===== src/rtl/lr_pkt_arbiter_if.sv =====
// Bundle of the two source ports, the forwarded output bus and the statistics
// of lr_pkt_arbiter. The arbiter uses the slave modport; sources/sinks use master.
interface lr_pkt_arbiter_if;
    logic         p0_req;
    logic         p1_req;
    logic         p0_gnt;
    logic         p1_gnt;
    logic         p0_data_wr;
    logic [133:0] p0_data;
    logic         p0_data_valid_wr;
    logic         p0_data_valid;
    logic         p1_data_wr;
    logic [133:0] p1_data;
    logic         p1_data_valid_wr;
    logic         p1_data_valid;
    logic         out_data_wr;
    logic [133:0] out_data;
    logic         out_data_valid_wr;
    logic         out_data_valid;
    logic         arb_busy;
    logic [31:0]  p0_pkt_cnt;
    logic [31:0]  p1_pkt_cnt;
    logic [15:0]  abort_cnt;

    modport master (
        output p0_req, p1_req,
        output p0_data_wr, p0_data, p0_data_valid_wr, p0_data_valid,
        output p1_data_wr, p1_data, p1_data_valid_wr, p1_data_valid,
        input  p0_gnt, p1_gnt,
        input  out_data_wr, out_data, out_data_valid_wr, out_data_valid,
        input  arb_busy, p0_pkt_cnt, p1_pkt_cnt, abort_cnt
    );

    modport slave (
        input  p0_req, p1_req,
        input  p0_data_wr, p0_data, p0_data_valid_wr, p0_data_valid,
        input  p1_data_wr, p1_data, p1_data_valid_wr, p1_data_valid,
        output p0_gnt, p1_gnt,
        output out_data_wr, out_data, out_data_valid_wr, out_data_valid,
        output arb_busy, p0_pkt_cnt, p1_pkt_cnt, abort_cnt
    );
endinterface


===== src/rtl/lr_pkt_arbiter.sv =====
// Packet-atomic two-port arbiter for the 134-bit UM/LCM metadata bus with stall
// watchdog and per-port statistics. Define LR_ARB_STRICT_PRIO_EN for port-1 priority.
module lr_pkt_arbiter #(
    parameter int unsigned TIMEOUT = 16
) (
    input  logic              clk,
    input  logic              rst_n,
    lr_pkt_arbiter_if.slave   bus
);

    typedef enum logic [1:0] {
        S_IDLE  = 2'd0,
        S_WAIT  = 2'd1,
        S_XFER  = 2'd2,
        S_ABORT = 2'd3
    } state_t;

    localparam logic [1:0] TAG_HEAD = 2'b01;
    localparam logic [1:0] TAG_TAIL = 2'b10;
    localparam logic [7:0] LP_STALL_LAST = 8'(TIMEOUT - 1);

    state_t       r_state;
    state_t       w_state_nxt;
    logic         r_port;
    logic         w_port_nxt;
    logic         r_last_srv;
    logic         w_last_srv_nxt;
    logic [1:0]   r_gnt;
    logic [1:0]   w_gnt_nxt;
    logic [7:0]   r_stall;
    logic [7:0]   w_stall_nxt;
    logic         r_out_wr;
    logic         w_out_wr_nxt;
    logic [133:0] r_out_data;
    logic [133:0] w_out_data_nxt;
    logic         r_out_vwr;
    logic         w_out_vwr_nxt;
    logic         r_out_v;
    logic         w_out_v_nxt;
    logic [31:0]  r_p0_cnt;
    logic [31:0]  r_p1_cnt;
    logic [15:0]  r_abort_cnt;
    logic         w_p0_inc;
    logic         w_p1_inc;
    logic         w_abort_inc;
    logic         w_pick;

    logic         w_sel_req;
    logic         w_sel_wr;
    logic [133:0] w_sel_data;
    logic         w_sel_vwr;
    logic         w_sel_v;

    // Only the granted port is ever looked at outside IDLE.
    assign w_sel_req  = r_port ? bus.p1_req           : bus.p0_req;
    assign w_sel_wr   = r_port ? bus.p1_data_wr       : bus.p0_data_wr;
    assign w_sel_data = r_port ? bus.p1_data          : bus.p0_data;
    assign w_sel_vwr  = r_port ? bus.p1_data_valid_wr : bus.p0_data_valid_wr;
    assign w_sel_v    = r_port ? bus.p1_data_valid    : bus.p0_data_valid;

    always_comb begin
        w_state_nxt    = r_state;
        w_port_nxt     = r_port;
        w_last_srv_nxt = r_last_srv;
        w_gnt_nxt      = r_gnt;
        w_stall_nxt    = r_stall;
        w_out_wr_nxt   = 1'b0;
        w_out_data_nxt = '0;
        w_out_vwr_nxt  = 1'b0;
        w_out_v_nxt    = 1'b0;
        w_p0_inc       = 1'b0;
        w_p1_inc       = 1'b0;
        w_abort_inc    = 1'b0;
        w_pick         = 1'b0;

        case (r_state)
            S_IDLE: begin
                if (bus.p0_req || bus.p1_req) begin
                    if (bus.p0_req && bus.p1_req) begin
`ifdef LR_ARB_STRICT_PRIO_EN
                        w_pick = 1'b1;
`else
                        w_pick = ~r_last_srv;
`endif
                    end else begin
                        w_pick = bus.p1_req;
                    end
                    w_port_nxt  = w_pick;
                    w_gnt_nxt   = w_pick ? 2'b10 : 2'b01;
                    w_stall_nxt = '0;
                    w_state_nxt = S_WAIT;
                end
            end

            S_WAIT: begin
                if (w_sel_wr && (w_sel_data[133:132] == TAG_HEAD)) begin
                    w_out_wr_nxt   = 1'b1;
                    w_out_data_nxt = w_sel_data;
                    w_out_vwr_nxt  = w_sel_vwr;
                    w_out_v_nxt    = w_sel_v;
                    w_stall_nxt    = '0;
                    w_state_nxt    = S_XFER;
                end else if (!w_sel_req || (r_stall == LP_STALL_LAST)) begin
                    // A withdrawn request is not an abort, even on the timeout cycle.
                    w_gnt_nxt   = 2'b00;
                    w_state_nxt = S_IDLE;
                    w_abort_inc = w_sel_req;
                end else begin
                    w_stall_nxt = r_stall + 8'd1;
                end
            end

            S_XFER: begin
                if (w_sel_wr) begin
                    w_out_wr_nxt   = 1'b1;
                    w_out_data_nxt = w_sel_data;
                    w_out_vwr_nxt  = w_sel_vwr;
                    w_out_v_nxt    = w_sel_v;
                    w_stall_nxt    = '0;
                    if (w_sel_data[133:132] == TAG_TAIL) begin
                        w_gnt_nxt      = 2'b00;
                        w_last_srv_nxt = r_port;
                        w_p0_inc       = ~r_port;
                        w_p1_inc       = r_port;
                        w_state_nxt    = S_IDLE;
                    end
                end else if (r_stall == LP_STALL_LAST) begin
                    w_gnt_nxt   = 2'b00;
                    w_state_nxt = S_ABORT;
                end else begin
                    w_stall_nxt = r_stall + 8'd1;
                end
            end

            S_ABORT: begin
                // Synthetic tail marked discard so downstream drops the fragment.
                w_out_wr_nxt   = 1'b1;
                w_out_data_nxt = {TAG_TAIL, 132'd0};
                w_out_vwr_nxt  = 1'b1;
                w_out_v_nxt    = 1'b0;
                w_abort_inc    = 1'b1;
                w_last_srv_nxt = r_port;
                w_state_nxt    = S_IDLE;
            end

            default: begin
                w_gnt_nxt   = 2'b00;
                w_state_nxt = S_IDLE;
            end
        endcase
    end

    always_ff @(posedge clk or negedge rst_n) begin
        if (!rst_n) begin
            r_state    <= S_IDLE;
            r_port     <= 1'b0;
            r_last_srv <= 1'b1;
            r_gnt      <= '0;
            r_stall    <= '0;
            r_out_wr   <= 1'b0;
            r_out_data <= '0;
            r_out_vwr  <= 1'b0;
            r_out_v    <= 1'b0;
        end else begin
            r_state    <= w_state_nxt;
            r_port     <= w_port_nxt;
            r_last_srv <= w_last_srv_nxt;
            r_gnt      <= w_gnt_nxt;
            r_stall    <= w_stall_nxt;
            r_out_wr   <= w_out_wr_nxt;
            r_out_data <= w_out_data_nxt;
            r_out_vwr  <= w_out_vwr_nxt;
            r_out_v    <= w_out_v_nxt;
        end
    end

    always_ff @(posedge clk or negedge rst_n) begin
        if (!rst_n) begin
            r_p0_cnt    <= '0;
            r_p1_cnt    <= '0;
            r_abort_cnt <= '0;
        end else begin
            if (w_p0_inc) begin
                r_p0_cnt <= r_p0_cnt + 32'd1;
            end
            if (w_p1_inc) begin
                r_p1_cnt <= r_p1_cnt + 32'd1;
            end
            if (w_abort_inc && (r_abort_cnt != '1)) begin
                r_abort_cnt <= r_abort_cnt + 16'd1;
            end
        end
    end

    assign bus.p0_gnt            = r_gnt[0];
    assign bus.p1_gnt            = r_gnt[1];
    assign bus.out_data_wr       = r_out_wr;
    assign bus.out_data          = r_out_data;
    assign bus.out_data_valid_wr = r_out_vwr;
    assign bus.out_data_valid    = r_out_v;
    assign bus.arb_busy          = (r_state != S_IDLE);
    assign bus.p0_pkt_cnt        = r_p0_cnt;
    assign bus.p1_pkt_cnt        = r_p1_cnt;
    assign bus.abort_cnt         = r_abort_cnt;

endmodule


===== src/flat_wrapper.sv =====
// flat-port wrapper written by rule: the top's interface ports become plain ports
module lr_pkt_arbiter_flat 
#(
    parameter int unsigned TIMEOUT = 16
)
  (clk, rst_n, bus_p0_req, bus_p1_req, bus_p0_data_wr, bus_p0_data, bus_p0_data_valid_wr, bus_p0_data_valid, bus_p1_data_wr, bus_p1_data, bus_p1_data_valid_wr, bus_p1_data_valid, bus_p0_gnt, bus_p1_gnt, bus_out_data_wr, bus_out_data, bus_out_data_valid_wr, bus_out_data_valid, bus_arb_busy, bus_p0_pkt_cnt, bus_p1_pkt_cnt, bus_abort_cnt);
  lr_pkt_arbiter_if bus_i ();
  input  logic clk;
  input  logic rst_n;
  input wire logic [$bits(bus_i.p0_req)-1:0] bus_p0_req;
  input wire logic [$bits(bus_i.p1_req)-1:0] bus_p1_req;
  input wire logic [$bits(bus_i.p0_data_wr)-1:0] bus_p0_data_wr;
  input wire logic [$bits(bus_i.p0_data)-1:0] bus_p0_data;
  input wire logic [$bits(bus_i.p0_data_valid_wr)-1:0] bus_p0_data_valid_wr;
  input wire logic [$bits(bus_i.p0_data_valid)-1:0] bus_p0_data_valid;
  input wire logic [$bits(bus_i.p1_data_wr)-1:0] bus_p1_data_wr;
  input wire logic [$bits(bus_i.p1_data)-1:0] bus_p1_data;
  input wire logic [$bits(bus_i.p1_data_valid_wr)-1:0] bus_p1_data_valid_wr;
  input wire logic [$bits(bus_i.p1_data_valid)-1:0] bus_p1_data_valid;
  output wire logic [$bits(bus_i.p0_gnt)-1:0] bus_p0_gnt;
  output wire logic [$bits(bus_i.p1_gnt)-1:0] bus_p1_gnt;
  output wire logic [$bits(bus_i.out_data_wr)-1:0] bus_out_data_wr;
  output wire logic [$bits(bus_i.out_data)-1:0] bus_out_data;
  output wire logic [$bits(bus_i.out_data_valid_wr)-1:0] bus_out_data_valid_wr;
  output wire logic [$bits(bus_i.out_data_valid)-1:0] bus_out_data_valid;
  output wire logic [$bits(bus_i.arb_busy)-1:0] bus_arb_busy;
  output wire logic [$bits(bus_i.p0_pkt_cnt)-1:0] bus_p0_pkt_cnt;
  output wire logic [$bits(bus_i.p1_pkt_cnt)-1:0] bus_p1_pkt_cnt;
  output wire logic [$bits(bus_i.abort_cnt)-1:0] bus_abort_cnt;
  assign bus_i.p0_req = bus_p0_req;
  assign bus_i.p1_req = bus_p1_req;
  assign bus_i.p0_data_wr = bus_p0_data_wr;
  assign bus_i.p0_data = bus_p0_data;
  assign bus_i.p0_data_valid_wr = bus_p0_data_valid_wr;
  assign bus_i.p0_data_valid = bus_p0_data_valid;
  assign bus_i.p1_data_wr = bus_p1_data_wr;
  assign bus_i.p1_data = bus_p1_data;
  assign bus_i.p1_data_valid_wr = bus_p1_data_valid_wr;
  assign bus_i.p1_data_valid = bus_p1_data_valid;
  assign bus_p0_gnt = bus_i.p0_gnt;
  assign bus_p1_gnt = bus_i.p1_gnt;
  assign bus_out_data_wr = bus_i.out_data_wr;
  assign bus_out_data = bus_i.out_data;
  assign bus_out_data_valid_wr = bus_i.out_data_valid_wr;
  assign bus_out_data_valid = bus_i.out_data_valid;
  assign bus_arb_busy = bus_i.arb_busy;
  assign bus_p0_pkt_cnt = bus_i.p0_pkt_cnt;
  assign bus_p1_pkt_cnt = bus_i.p1_pkt_cnt;
  assign bus_abort_cnt = bus_i.abort_cnt;
  lr_pkt_arbiter #(.TIMEOUT(TIMEOUT)) u_core (.clk(clk), .rst_n(rst_n), .bus(bus_i));
endmodule

===== config.mk =====
export PLATFORM = ihp-sg13g2
export DESIGN_NAME = lr_pkt_arbiter_flat
export DESIGN_NICKNAME = d
export VERILOG_FILES = /design/src/rtl/lr_pkt_arbiter_if.sv /design/src/rtl/lr_pkt_arbiter.sv /design/src/flat_wrapper.sv
export SDC_FILE = /design/constraint.sdc
export NUM_CORES = 1
export LEC_CHECK = 0
export BUFFER_PORTS_ARGS = -buffer_cell sg13g2_buf_2
export CORE_UTILIZATION = 49
export DETAILED_ROUTE_END_ITERATION = 8
export PLACE_DENSITY = 0.82
export SYNTH_ARGS = -nofsm -noshare
export SYNTH_HDL_FRONTEND = slang
export SYNTH_SLANG_ARGS = --single-unit

===== constraint.sdc =====
create_clock -name clk -period 1.85 [get_ports clk]
set_input_delay 0.0925 -clock clk [delete_from_list [all_inputs] [get_ports clk]]
set_output_delay 0.0925 -clock clk [all_outputs]
set_load 0.1 [all_outputs]

== After elaboration in Yosys (flattened, before gate mapping) ==
Index checks and enable logic that the tools add are counted.
Word-level totals
  register bits: 231
  output and inout port bits: 220
  word-level logic and storage cells: 101
  input port bits: 278
Cells by class
  multiplexer cells: 51
  bitwise logic cells: 2
  eq/ne operators: 17
  add/sub/neg operators: 4
  reductions and logical operators: 15
Operators with widths (count)
  134-bit two-way mux: 3
  134-bit case mux with 3 select lines: 1
  32-bit by 1-bit adder with 32-bit output (second input constant): 2
  8-bit two-way mux: 5
  8-bit case mux with 3 select lines: 1
  1-bit two-way mux: 23
  2-bit two-way mux: 11
  16-bit by 1-bit adder with 16-bit output (second input constant): 1
  16-bit inequality test (second input constant): 1
  8-bit by 1-bit adder with 8-bit output (second input constant): 1
  8-bit by 4-bit == test with 1-bit output (second input constant): 1
  2-bit by 1-bit inequality test with 1-bit output (second input constant): 4
  2-bit case mux with 4 select lines: 1
  4-bit AND reduction: 2
  2-bit == test (second input constant): 3
  3-bit by 1-bit inequality test with 1-bit output (second input constant): 2
  3-bit by 2-bit inequality test with 1-bit output (second input constant): 2
  1-bit case mux with 2 select lines: 3
  1-bit case mux with 3 select lines: 2
  2-bit case mux with 3 select lines: 1
  6-bit AND reduction: 1
  2-bit by 1-bit == test with 1-bit output (second input constant): 2
  2-bit nonzero test: 2
  1-bit logical AND: 3
  other kinds (9): 11

== Logic depth before layout (Yosys ltp) ==
Gate-level depths: netlist of run 1.
  depth after elaboration: 7
  depth in mapped cells: 10
  depth with buffers taken out: 6

== Least setup slack after synthesis of run 1 ==
Ideal clock, no wire load.
  kind: register -> register
  start point: register u_core.r_p0_cnt[1], in the netlist u_core.bus.p0_pkt_cnt[1]
  end point: register u_core.r_p0_cnt[31], in the netlist u_core.bus.p0_pkt_cnt[31]
  setup time: 137 ps
  cell stages (with the launch flop): 9
  slack: 68 ps
  buffers on the path: 2
  arrival time: 1645 ps
  period minus slack after synthesis: 1782 ps
  cell sequence: dfrbpq_1 > nand4_1 > nor4_2 > and4_1 > buf_8 > nor2b_2 > buf_8 > nand4_1 > xnor2_1
On the way
  word-level cells in the longest chain between the ends: 1
Ends and longest elaborated chain
  start, declared: line lr_pkt_arbiter.sv:40  | logic [31:0] r_p0_cnt;
  start signal, assigned: line lr_pkt_arbiter.sv:184  | r_p0_cnt <= r_p0_cnt + 32'd1;
  32-bit by 1-bit adder with 32-bit output: line lr_pkt_arbiter.sv:184
Every way passes these cells.
A chain may end at the register's enable or synchronous reset.

== Worst setup path in the final report of run 1 ==
  start point: register u_core.r_port
  end point: register u_core.r_p1_cnt[19], in the netlist u_core.bus.p1_pkt_cnt[19]
On the way
  word-level cells in the longest chain between the ends: 5
  elaborated cells on any way between the ends: 6
Ends and longest elaborated chain
  start, declared: line lr_pkt_arbiter.sv:24  | logic r_port;
  start signal, assigned: line lr_pkt_arbiter.sv:166  | r_port <= w_port_nxt;
  134-bit two-way mux: line lr_pkt_arbiter.sv:57  | assign w_sel_data = r_port ? bus.p1_data : bus.p0_data;
  2-bit == test: line lr_pkt_arbiter.sv:120  | if (w_sel_data[133:132] == TAG_TAIL) begin
  1-bit two-way mux: line lr_pkt_arbiter.sv:120
  1-bit two-way mux (*): line lr_pkt_arbiter.sv:114  | if (w_sel_wr) begin
  1-bit two-way mux (*): line lr_pkt_arbiter.sv:76  | case (r_state)
  end signal, assigned: line lr_pkt_arbiter.sv:187  | r_p1_cnt <= r_p1_cnt + 32'd1;
  end, declared: line lr_pkt_arbiter.sv:41  | logic [31:0] r_p1_cnt;
Mark *: on every way between the ends. The rest lies on a longest branch, timed or not.

==> summary.md, run 1 <==
| Metric | Value |
|---|---|
| Vias/cell | `5.95` |
| Fin area | `between 20000 and 30000 um2` |
| Worst setup SP type | `flop` |
| Sequential share of the synthesized area | `60.1%` |
| Share of total power in combinational logic | `~30%` |
| Vias in the first global route | `10176` |
| Dpl hpwl | `43900 um` |
| Part of the cycle the worst path needs | `about 90%` |
| Fmax | `587 MHz` |
| Clock power frac | `25.0%` |
| First DRT Iteration DRCs | `800` |
| DRC viols | `0` |
| Filler cell count | `1649` |
| Core area | `37700 um2` |
| # setup viols final | `0` |
| Post-synth cell types | `33` |
| Top-count cell post-synth | `dfrbpq_1` |
| RSZ-0062 raised after global routing | `no` |
| Mapped cell area | `between 15000 and 20000 um2` |
| PortBufs | `about 500` |
| Int Pwr | `0.0119 W` |
| WP data arrival | `between 1500 and 2000 ps` |
| Flop pwr share | `about 45%` |
| Switch Pwr | `around 0.0054 W` |
| Synth Flop Type | `dfrbpq_1` |
| GRT overflow | `0` |
| Global-route wire length before repair | `roughly 82000 um` |
| Outcome | `completed` |
| Worst IR drop on VDD | `a little under 9 mV` |
| Yosys warnings | `1` |
| Drt pass-1 iters | `5` |
| Crit path required time | `between 2000 and 2500 ps` |
| CTS Sinks | `roughly 230` |
| Slew Limit Fails | `0` |
| Largest net degree at the start of global routing | `9` |
| Leak | `roughly 910 nW` |
| CTS tree | `built` |
| DR top layer | `Metal5` |
| Worst slew pin tran | `between 400 and 500 ps` |
| Max Root-Sink Buffers | `3` |
| Synth cell count leaders | `dfrbpq_1 (231), nor2_1 (165), and2_1 (145), a21oi_1 (144), buf_1 (56)` |
| Total GRT Usage | `13.7%` |
| Pwr dens | `~650 nW/um2` |
| Max Cap Viol | `0` |
| Area post-placement | `around 24000 um2` |
| Layout area overhead | `41.5%` |
| CTS Root Cell | `buf_8` |
| Initial antenna violation count | `0` |
| Area leader, netlist | `dfrbpq_1` |
| Number of I/O pins | `498` |
| H-Tree Depth | `3` |
| Num tapcells | `0` |
| Total power | `around 0.017 W` |
| Drt total wl | `57500 um` |
| WL Metal3 | `between 20000 and 30000 um` |
| Worst Skew | `10.8 ps` |
| Clk Latency, worst-skew pair | `roughly 290 ps` |
| Share of layout cells above drive strength 1 | `32.7%` |
| Max transition margin | `between 80% and 90%` |
| Synth area leaders | `dfrbpq_1 (60%), and2_1 (7.0%), a21oi_1 (6.9%), nor2_1 (6.4%), xnor2_1 (3.5%)` |
| Period minus WS final | `about 1700 ps` |
| Vias | `~10000` |
| Sw Ratio | `between 30% and 40%` |
| WL per Instance | `33.7 um` |
| Num CTS Buffers | `38` |
| Detailed-routed wire length on Metal4 | `roughly 3000 um` |
| DRT antenna net count | `0` |
| Critical path endpoint category | `flop` |
| Global placement routability congestion | `0.698` |
| Crit path kind | `flop to flop` |
| Class of the worst hold path | `primary input to flop` |
| Util after Layout | `a little over two thirds` |
| Setup TNS | `0 ps` |
| Max-fanout violation count | `0` |
| Area share of the largest cell type after synthesis | `approximately 60%` |
| Fin nets | `~2000` |
| Metal2 wire length | `slightly below 30000 um` |
| Crit Path Max Fanout | `8` |
| Placement Rows | `51` |
| Die area | `around 53000 um2` |
| Fin. Hold Viols | `0` |
| DIE WIDTH | `231 um` |
| N_diodes | `0` |
| Post-Syn Instances | `1033` |
| Die H | `around 230 um` |
| Post-Syn Nets | `1311` |
| Clk slew on worst S/H paths | `approximately 30 ps` |
| Register bit total from synthesis | `231` |
| Synthesized area per cell | `roughly 18 um2` |
| Initial Util | `about 50%` |
==> power by group through the flow <==
| stage | registers (W) | clock network [W] | logic (W) |
|---|---|---|---|
| detailed placement | 0.00783 | 0 | 0.00490 |
| finish | 0.00778 | 0.00432 | 0.00517 |
| floorplan | 0.00957 | 0 | 0.00175 |
| global route | 0.00782 | 0.00453 | 0.00545 |
| global placement | 0.00781 | 0 | 0.00485 |
| CTS | 0.00778 | 0.00433 | 0.00502 |
==> cells in the final DEF, fill, tap and decap left out, types with 2 or more instances in the layout <==
cell type      Yosys  routed
a21o_1            10      10
a21oi_1          144     144
a22oi_1            3       3
and2_1           145     145
and3_1             5       5
and4_1             9       9
buf_1             56     114
buf_16             0      32
buf_2              9     506
buf_4              1       2
buf_8              4       9
dfrbpq_1         231     231
dlygate4sd3_1      0      79
inv_1             18      19
mux2_1             7       7
nand2_1           34      34
nand2b_1           8       8
nand2b_2           2       2
nand3_1           31      31
nand4_1           25      25
nor2_1           165     165
nor2b_1            7       7
nor2b_2            2       2
nor3_1            13      13
nor3_2             3       3
nor4_1             4       4
o21ai_1           17      17
or2_1              2       2
or3_1              2       2
xnor2_1           46      46
xor2_1            26      26
==> per-layer routing <==
layer / GRT usage [%] / vias up
Metal5: 0 / -
Metal4: 0.924 / 4
Metal3: 21.4 / 410
Metal2: 33.6 / 4791
Metal1: - / 4944
==> path summary, 6_finish.rpt <==
check                                          start                         to  slack, ps  cells after the start
max                                    u_core.r_port  u_core.bus.p1_pkt_cnt[19]        150                      6
min reg2reg                u_core.bus.p0_pkt_cnt[12]  u_core.bus.p0_pkt_cnt[12]        290                      1
max in group asynchronous                      rst_n    u_core.bus.out_data[62]       1080                      4
min in group asynchronous                      rst_n          u_core.r_stall[0]        230                      2
max reg2reg                            u_core.r_port  u_core.bus.p1_pkt_cnt[19]        150                      6
min                                 bus_p0_data[123]   u_core.bus.out_data[123]         20                      3
==> through the flow <==
| stage | cells | hold WS [ps] | worst slack [ps] |
|---|---|---|---|
| CTS | 1700 | 0.380 | 44.2 |
| detailed placement | 1582 | 275 | 81.5 |
| global route | 1706 | 0.351 | 24.8 |
| global placement | 1582 | 271 | 165 |
| finish | 1706 | 18.2 | 146 |
| floorplan | 1033 | 190 | 67.6 |
==> sequential cells by signal, indices dropped and copies added (netlist names) <==
name and cells:
u_core.bus.out_data_valid 1, u_core.r_stall 8, u_core.bus.out_data_valid_wr 1, u_core.r_last_srv 1, u_core.bus.out_data 134, u_core.r_port 1, u_core.r_state 2, u_core.bus.abort_cnt 16
u_core.r_gnt 2, u_core.bus.out_data_wr 1, u_core.bus.p0_pkt_cnt 32, u_core.bus.p1_pkt_cnt 32
==> repair_timing <==
action,in CTS,in global routing
hold buffers,76,3
endpoints found under the setup margin,0,14
setup buffers,0,3
resized for setup,0,0
hold endpoints to repair,76,3
==> critical path, cell delays in order, from the launching register on <==
cell      delay, ps
dfrbpq_1        260
and2_1          170
nand4_1         250
nor3_2          210
nand4_1         410
nor2_1          150
xor2_1          130
==> logic make-up (layout without fill, tap and decap cells) <==
group | after synthesis | count (layout) | synth area share [%]
buffers and inverters | 88 | 761 | 3.69
xor gates and xnor gates | 72 | 72 | 5.55
AOI/OAI and AO/OA | 176 | 176 | 8.76
DFF | 231 | 231 | 60.1
and+or+nand+nor | 459 | 459 | 21.2
muxes | 7 | 7 | 0.675
==> area by class of cell <==
type,instances,area [um2],area share (%)
multi-input cells,714,6810,25.6
clock inverters,1,5.44,0.0204
clock buffers,41,1660,6.25
repair buffers,701,6740,25.3
inverters,18,98.0,0.368
flip-flops and latches,231,11300,42.5
Power figures use the tool's default switching activity.
==> run 2, diff against run 1 <==
- ABC_AREA: not set -> 0
- CORE_MARGIN: not set -> 22
==> run 2 against run 1 <==
Core utilization shrank 0.19 points. Wire length grew 2.1%. Count of clock-buffer cells in the layout is the same. Final cell count shrank 0.23%. Cell area is essentially flat.
==> summary.md, run 2 (synthesis results as in run 1) <==
| Metric | Value |
|---|---|
| Drt total wl | `approximately 59000 um` |
| Max transition margin | `about 83%` |
| Total GRT Usage | `approximately 13%` |
| Filler cell count | `roughly 1600` |
| H-Tree Depth | `3` |
| Slew Limit Fails | `0` |
| DRC viols | `0` |
| DRT antenna net count | `0` |
| RSZ-0062 raised after global routing | `no` |
| CP max-delay cell | `a221oi_1` |
| Most common cell after layout, fill and taps aside | `buf_2` |
| Max Root-Sink Buffers | `3` |
| PortBufs | `~500` |
| Initial antenna violation count | `0` |
| Die H | `around 240 um` |
| Fmax | `roughly 570 MHz` |
| Max-fanout violation count | `0` |
| WP data arrival | `around 1900 ps` |
| Period minus WS final | `about 1700 ps` |
| Outcome | `completed` |
| Placement Rows | `51` |
| Initial Util | `between 40% and 50%` |
| Critical path endpoint category | `flop` |
| Fin. Hold Viols | `0` |
| Final std cells w/o fill | `1702` |
| Class of the worst hold path | `primary input to flop` |
| Dpl hpwl | `45800 um` |
| Vias/cell | `about 6` |
| Worst setup SP type | `flop` |
| Post-cts resize count | `0` |
| Global placement routability congestion | `~0.67` |
| Max reg flops | `roughly 130` |
| Worst Skew | `4.95 ps` |
| Crit path kind | `flop to flop` |
| Critical path buffers and inverters | `2` |
| Crit Path Max Fanout | `7` |
| Vias in the first global route | `10039` |
| Global-route wire length before repair | `between 80000 and 90000 um` |
| Part of the cycle the worst path needs | `94.1%` |
| # setup viols final | `0` |
| Vias | `around 10000` |
| First DRT Iteration DRCs | `just over 900` |
| Worst slew pin tran | `436 ps` |
| Leak | `932 nW` |
| Clk Latency, worst-skew pair | `around 290 ps` |
| CTS tree | `built` |
| Layout area overhead | `41.5%` |
| Share of layout cells above drive strength 1 | `between 30 and 40%` |
| GRT overflow | `0` |
| Drt pass-1 iters | `5` |
| Max Cap Viol | `0` |
| Pwr dens | `~650 nW/um2` |
| Critical-path cell list | `buf_1 > nand2b_1 > a221oi_1 > a21oi_1 > o21ai_1 > buf_2 > a21o_1 > a21o_1` |
| Setup TNS | `0 ps` |
| Critical path's top delay family | `compound AO/OA/AOI/OAI gates` |
| Num CTS Buffers | `38` |
| Core area | `about 38000 um2` |
| WL per Instance | `approximately 34 um` |
| Num tapcells | `0` |
| Most frequent cell on the critical path | `a21o_1` |
| Fin nets | `around 2000` |
| Total power | `0.0173 W` |
| Crit path required time | `2020 ps` |
| Clk slew on worst S/H paths | `30 ps` |
| Number of I/O pins | `around 500` |
| DIE WIDTH | `about 240 um` |
| Area post-placement | `between 20000 and 25000 um2` |
| Worst IR drop on VDD | `between 9 and 10 mV` |
| CTS Root Cell | `buf_8` |
| Die area | `approximately 58000 um2` |
| Util after Layout | `a little over two thirds` |
| Largest net degree at the start of global routing | `9` |
| CTS Sinks | `231` |
| Fin area | `26600 um2` |
| Critical path's largest stage delay | `320 ps` |
| N_diodes | `0` |
| Most frequent cells in the layout | `buf_2 (508), dfrbpq_1 (231), nor2_1 (165), and2_1 (145), a21oi_1 (144)` |
| Cells after DPL | `approximately 1600` |
==> run 2: cell types whose count changed in the layout (fill, tap and decap cells not counted) <==
cell | before | now
dlygate4sd3_1 | 79 | 81
buf_8 | 9 | 10
buf_4 | 2 | 0
buf_1 | 114 | 107
buf_2 | 506 | 508
==> run 2: final timing paths <==
check,from,end,slack [ps],cells after the start
worst max register to register,u_core.r_state[1],u_core.r_stall[7],110,8
worst min register to register,u_core.bus.abort_cnt[3],u_core.bus.abort_cnt[3],290,1
max in group asynchronous,rst_n,u_core.bus.out_data[29],1060,4
min in group asynchronous,rst_n,u_core.bus.p0_pkt_cnt[24],220,2
worst min-delay path,bus_p0_data[4],u_core.bus.out_data[4],20,3
worst max-delay path,u_core.r_state[1],u_core.r_stall[7],110,8
==> run 2: report_power, final <==
group	total [W]	switching [W]	internal, W
Clock	0.00431	0.00144	0.00287
Sequential	0.00776	0.000180	0.00758
Combinational	0.00519	0.00379	0.00140
Total	0.0173	0.00542	0.0118
==> run 2: metrics by stage <==
step / hold slack [ps] / setup WS (ps)
after floorplan: 190 / 67.6
after global placement: 269 / 226
after detailed placement: 276 / 124
after CTS: 1.12 / 105
after global routing: 1.13 / 22.5
final: 17.9 / 109
==> run 2: what timing repair did <==
item	CTS	global route
hold endpoints to repair	67	14
hold buffers	67	14
endpoints found under the setup margin	0	8
setup buffers	0	4
==> run 2: area by class of cell <==
type                    count  area [um2]  area share, %
clock buffers              41        1660           6.25
repair buffers            697        6730           25.3
flip-flops and latches    231       11300           42.5
clock inverters             1        5.44         0.0204
multi-input cells         714        6810           25.6
inverters                  18        98.0          0.368
==> run 2: metal layers <==
layer | GRT usage, % | vias to the layer above | routed length, um
Metal1 | - | 4935 | -
Metal2 | 31.6 | 4845 | 30400
Metal3 | 20.0 | 478 | 25500
Metal4 | 0.606 | 8 | 2700
Metal5 | 0.0598 | - | 99
==> run 2: worst register-to-register path, delay by kind of cell, from the launching register on <==
| kind | cells | stage delay [ps] |
|---|---|---|
| flip-flops | 1 | 190 |
| AND/OR/NAND/NOR | 1 | 160 |
| AO/OA/AOI/OAI | 5 | 990 |
| buffers and inverters | 2 | 300 |
==> run 3, diff against run 2 <==
- ABC_AREA: 0 -> 1
- CORE_UTILIZATION: 49 -> 48
- REMOVE_ABC_BUFFERS: not set -> 1
==> run 3 against run 2 <==
Flip-flop and latch count did not move. Core utilization grew 6.8 points. Sequential share of layout area fell by 3.3 points. Worst hold slack worse by 5.1 ps. Largest cell class unchanged.
==> summary.md, run 3 <==
| Metric | Value |
|---|---|
| Outcome | `completed` |
| Share of layout cells above drive strength 1 | `31.5%` |
| Slew Limit Fails | `0` |
| Critical path endpoint category | `flop` |
| Most frequent cells in the layout | `buf_2 (513), nand2_1 (319), dlygate4sd3_1 (239), dfrbpq_1 (230), a21oi_1 (165)` |
| Fin. Hold Viols | `0` |
| GRT overflow | `0` |
| Synth Flop Type | `dfrbpq_1` |
| CTS Sinks | `around 230` |
| Number of I/O pins | `498` |
| Most common cell after layout, fill and taps aside | `buf_2` |
| Cells after DPL | `about 1600` |
| Register bit total from synthesis | `about 230` |
| Clk slew on worst S/H paths | `about 30 ps` |
| Switch Pwr | `0.00558 W` |
| Vias/cell | `6.30` |
| Worst hold margin | `12.9 ps` |
| Area of the multi-input gates | `6100 um2` |
| Yosys warnings | `1` |
| Int Pwr | `0.0118 W` |
| Flop pwr share | `about 44%` |
| Initial antenna violation count | `0` |
| Final std cells w/o fill | `1887` |
| Fin area | `around 29000 um2` |
| Synthesized area per cell | `17.7 um2` |
| Largest net degree at the start of global routing | `9` |
| WL per Instance | `between 30 and 40 um` |
| Layout area overhead | `60.3%` |
| Clk Latency, worst-skew pair | `around 300 ps` |
| Crit Reg-Reg Startpoint | `u_core.r_port` |
| CP Capture Point | `u_core.bus.out_data[1]` |
| First DRT Iteration DRCs | `~1300` |
| Post-synth cell types | `27` |
| Drt total wl | `71400 um` |
| Fin nets | `between 2000 and 2500` |
| Clock power frac | `between 20 and 30%` |
| PortBufs | `between 400 and 500` |
| Worst IR drop on VDD | `between 10 and 15 mV` |
| Metal2 wire length | `32000 um` |
| Dpl hpwl | `between 40000 and 50000 um` |
| Max Root-Sink Buffers | `3` |
| Leak | `between 800 and 900 nW` |
| Class of the worst hold path | `primary input to flop` |
| R2r endpoint | `u_core.bus.out_data[1]` |
| Reg area | `around 11000 um2` |
| Drt pass-1 iters | `5` |
| Worst Skew | `approximately 11 ps` |
| Synth cell count leaders | `nand2_1 (330), dfrbpq_1 (231), a21oi_1 (166), buf_1 (46), inv_1 (43)` |
| Global-route wire length before repair | `~98000 um` |
| Sw Ratio | `32.1%` |
| Crit Path Max Fanout | `8` |
| Max-fanout violation count | `0` |
| DRT antenna net count | `0` |
| Post-Syn Instances | `1017` |
| Max reg flops | `around 130` |
| Worst r2r path cells | `7` |
| Worst slew pin tran | `around 350 ps` |
| Area leader, netlist | `dfrbpq_1` |
| # setup viols final | `0` |
| Sequential share of the synthesized area | `62.9%` |
| DRC viols | `0` |
| Max transition margin | `roughly 86%` |
| Area post-placement | `approximately 23000 um2` |
| Worst setup SP type | `flop` |
| Part of the cycle the worst path needs | `between 90 and 100%` |
| Share of total power in combinational logic | `a little under a third` |
| CTS tree | `built` |
| Global placement routability congestion | `between 0.6 and 0.7` |
| Die H | `238 um` |
| Crit path required time | `approximately 2000 ps` |
| WL Metal3 | `slightly above 30000 um` |
| Worst R2R Setup Slack | `just under 50 ps` |
| Num CTS Buffers | `38` |
| Mapped cell area | `18000 um2` |
| Area share of the largest cell type after synthesis | `62.9%` |
| Period minus WS final | `between 1500 and 2000 ps` |
| Core area | `~37000 um2` |
| Max Cap Viol | `0` |
| Initial Util | `roughly half` |
| Crit path kind | `flop to flop` |
| Worst Setup SP | `u_core.r_port` |
| Fmax | `approximately 560 MHz` |
| Vias | `between 10000 and 15000` |
| Total GRT Usage | `~16%` |
| Placement Rows | `between 50 and 60` |
| DIE WIDTH | `238 um` |
| Num tapcells | `0` |
| H-Tree Depth | `3` |
| Vias in the first global route | `approximately 12000` |
| WP data arrival | `between 1500 and 2000 ps` |
| Top-count cell post-synth | `nand2_1` |
| N_diodes | `0` |
| Pwr dens | `between 600 and 700 nW/um2` |
| Detailed-routed wire length on Metal4 | `around 8200 um` |
| Synth area leaders | `dfrbpq_1 (63%), nand2_1 (13%), a21oi_1 (8.4%), xnor2_1 (2.7%), buf_1 (1.9%)` |
| Die area | `56500 um2` |
| Setup TNS | `0 ps` |
| CTS Root Cell | `buf_8` |
| Filler cell count | `approximately 1300` |
## run 3: cell count changes after synthesis, moves of 9 or more
cell / change
nand2_1: +296
and2_1: -141
nor2_1: -136
inv_1: +25
a21oi_1: +22
nor2b_1: +21
nand3_1: -17
xnor2_1: -13
a21o_1: -10
buf_1: -10
nand4_1: -10
and4_1: -9
buf_2: -9
## run 3: how the worst min path moves through the flow
stage                                   start                        end  cells after the start
finish                        bus_p0_data[99]    u_core.bus.out_data[99]                      3
detailed placement  u_core.bus.p0_pkt_cnt[31]  u_core.bus.p0_pkt_cnt[31]                      1
CTS                          bus_p1_data[131]   u_core.bus.out_data[131]                      3
global route                 bus_p1_data[118]   u_core.bus.out_data[118]                      3
global placement               bus_p0_data[5]     u_core.bus.out_data[5]                      3
floorplan                               rst_n    u_core.bus.abort_cnt[0]                      0
## run 3: cells by family (layout without fill, tap and decap cells)
family	count (synthesis)	in the layout	share of synthesized area [%]
simple gates	453	453	19.7
compound gates	186	186	9.41
buf+inv	94	964	3.76
xor+xnor	53	53	4.28
flops	231	231	62.9
## run 3: layer usage
metal / up-vias / global-route usage [%] / share of wire [%]
Metal2: 5554 / 36.8 / 45
Metal3: 1017 / 23.9 / 42
Metal1: 5225 / - / -
Metal5: - / 0.411 / 1.3
Metal4: 88 / 3.29 / 12
## run 3: worst max-delay path, stage by stage (launching register included)
cell and delay, ps:
dfrbpq_2 230, buf_1 170, buf_1 200, buf_2 190
buf_1 230, nand2_1 110, a21oi_1 130, dlygate4sd3_1 420
## run 3: power by group through the flow
stage               sequential [W]  clock [W]  combinational, W
global placement           0.00771          0           0.00429
global route               0.00775    0.00458           0.00544
floorplan                  0.00952          0           0.00131
detailed placement         0.00774          0           0.00435
CTS                        0.00769    0.00434           0.00479
finish                     0.00772    0.00443           0.00523
## run 3: stage by stage
| step | power (W) | setup WS [ps] | utilization, % |
|---|---|---|---|
| 3_5_place_dp | 0.0121 | -22.9 | 61.9 |
| 5_1_grt | 0.0178 | -77.4 | 77.4 |
| 4_1_cts | 0.0168 | 9.10 | 76.9 |
| 2_1_floorplan | 0.0108 | -2070 | - |
| 3_3_place_gp | 0.0120 | 63.1 | 61.9 |
| 6_report | 0.0174 | 48.9 | 77.4 |
## run 3: area by class of cell
cell class,count,share of cell area [%]
flip-flops and latches,231,39.2
repair buffers,877,32.9
multi-input cells,692,21.1
clock buffers,41,5.77
inverters,45,0.899
clock inverters,1,0.0189
## run 3: what timing repair did
item,4_1_cts,5_1_grt
endpoints found under the hold margin,125,0
pin swaps,0,6
gates resized for setup,0,38
hold buffers,239,0
setup endpoints to repair,4,82
setup buffers,1,6
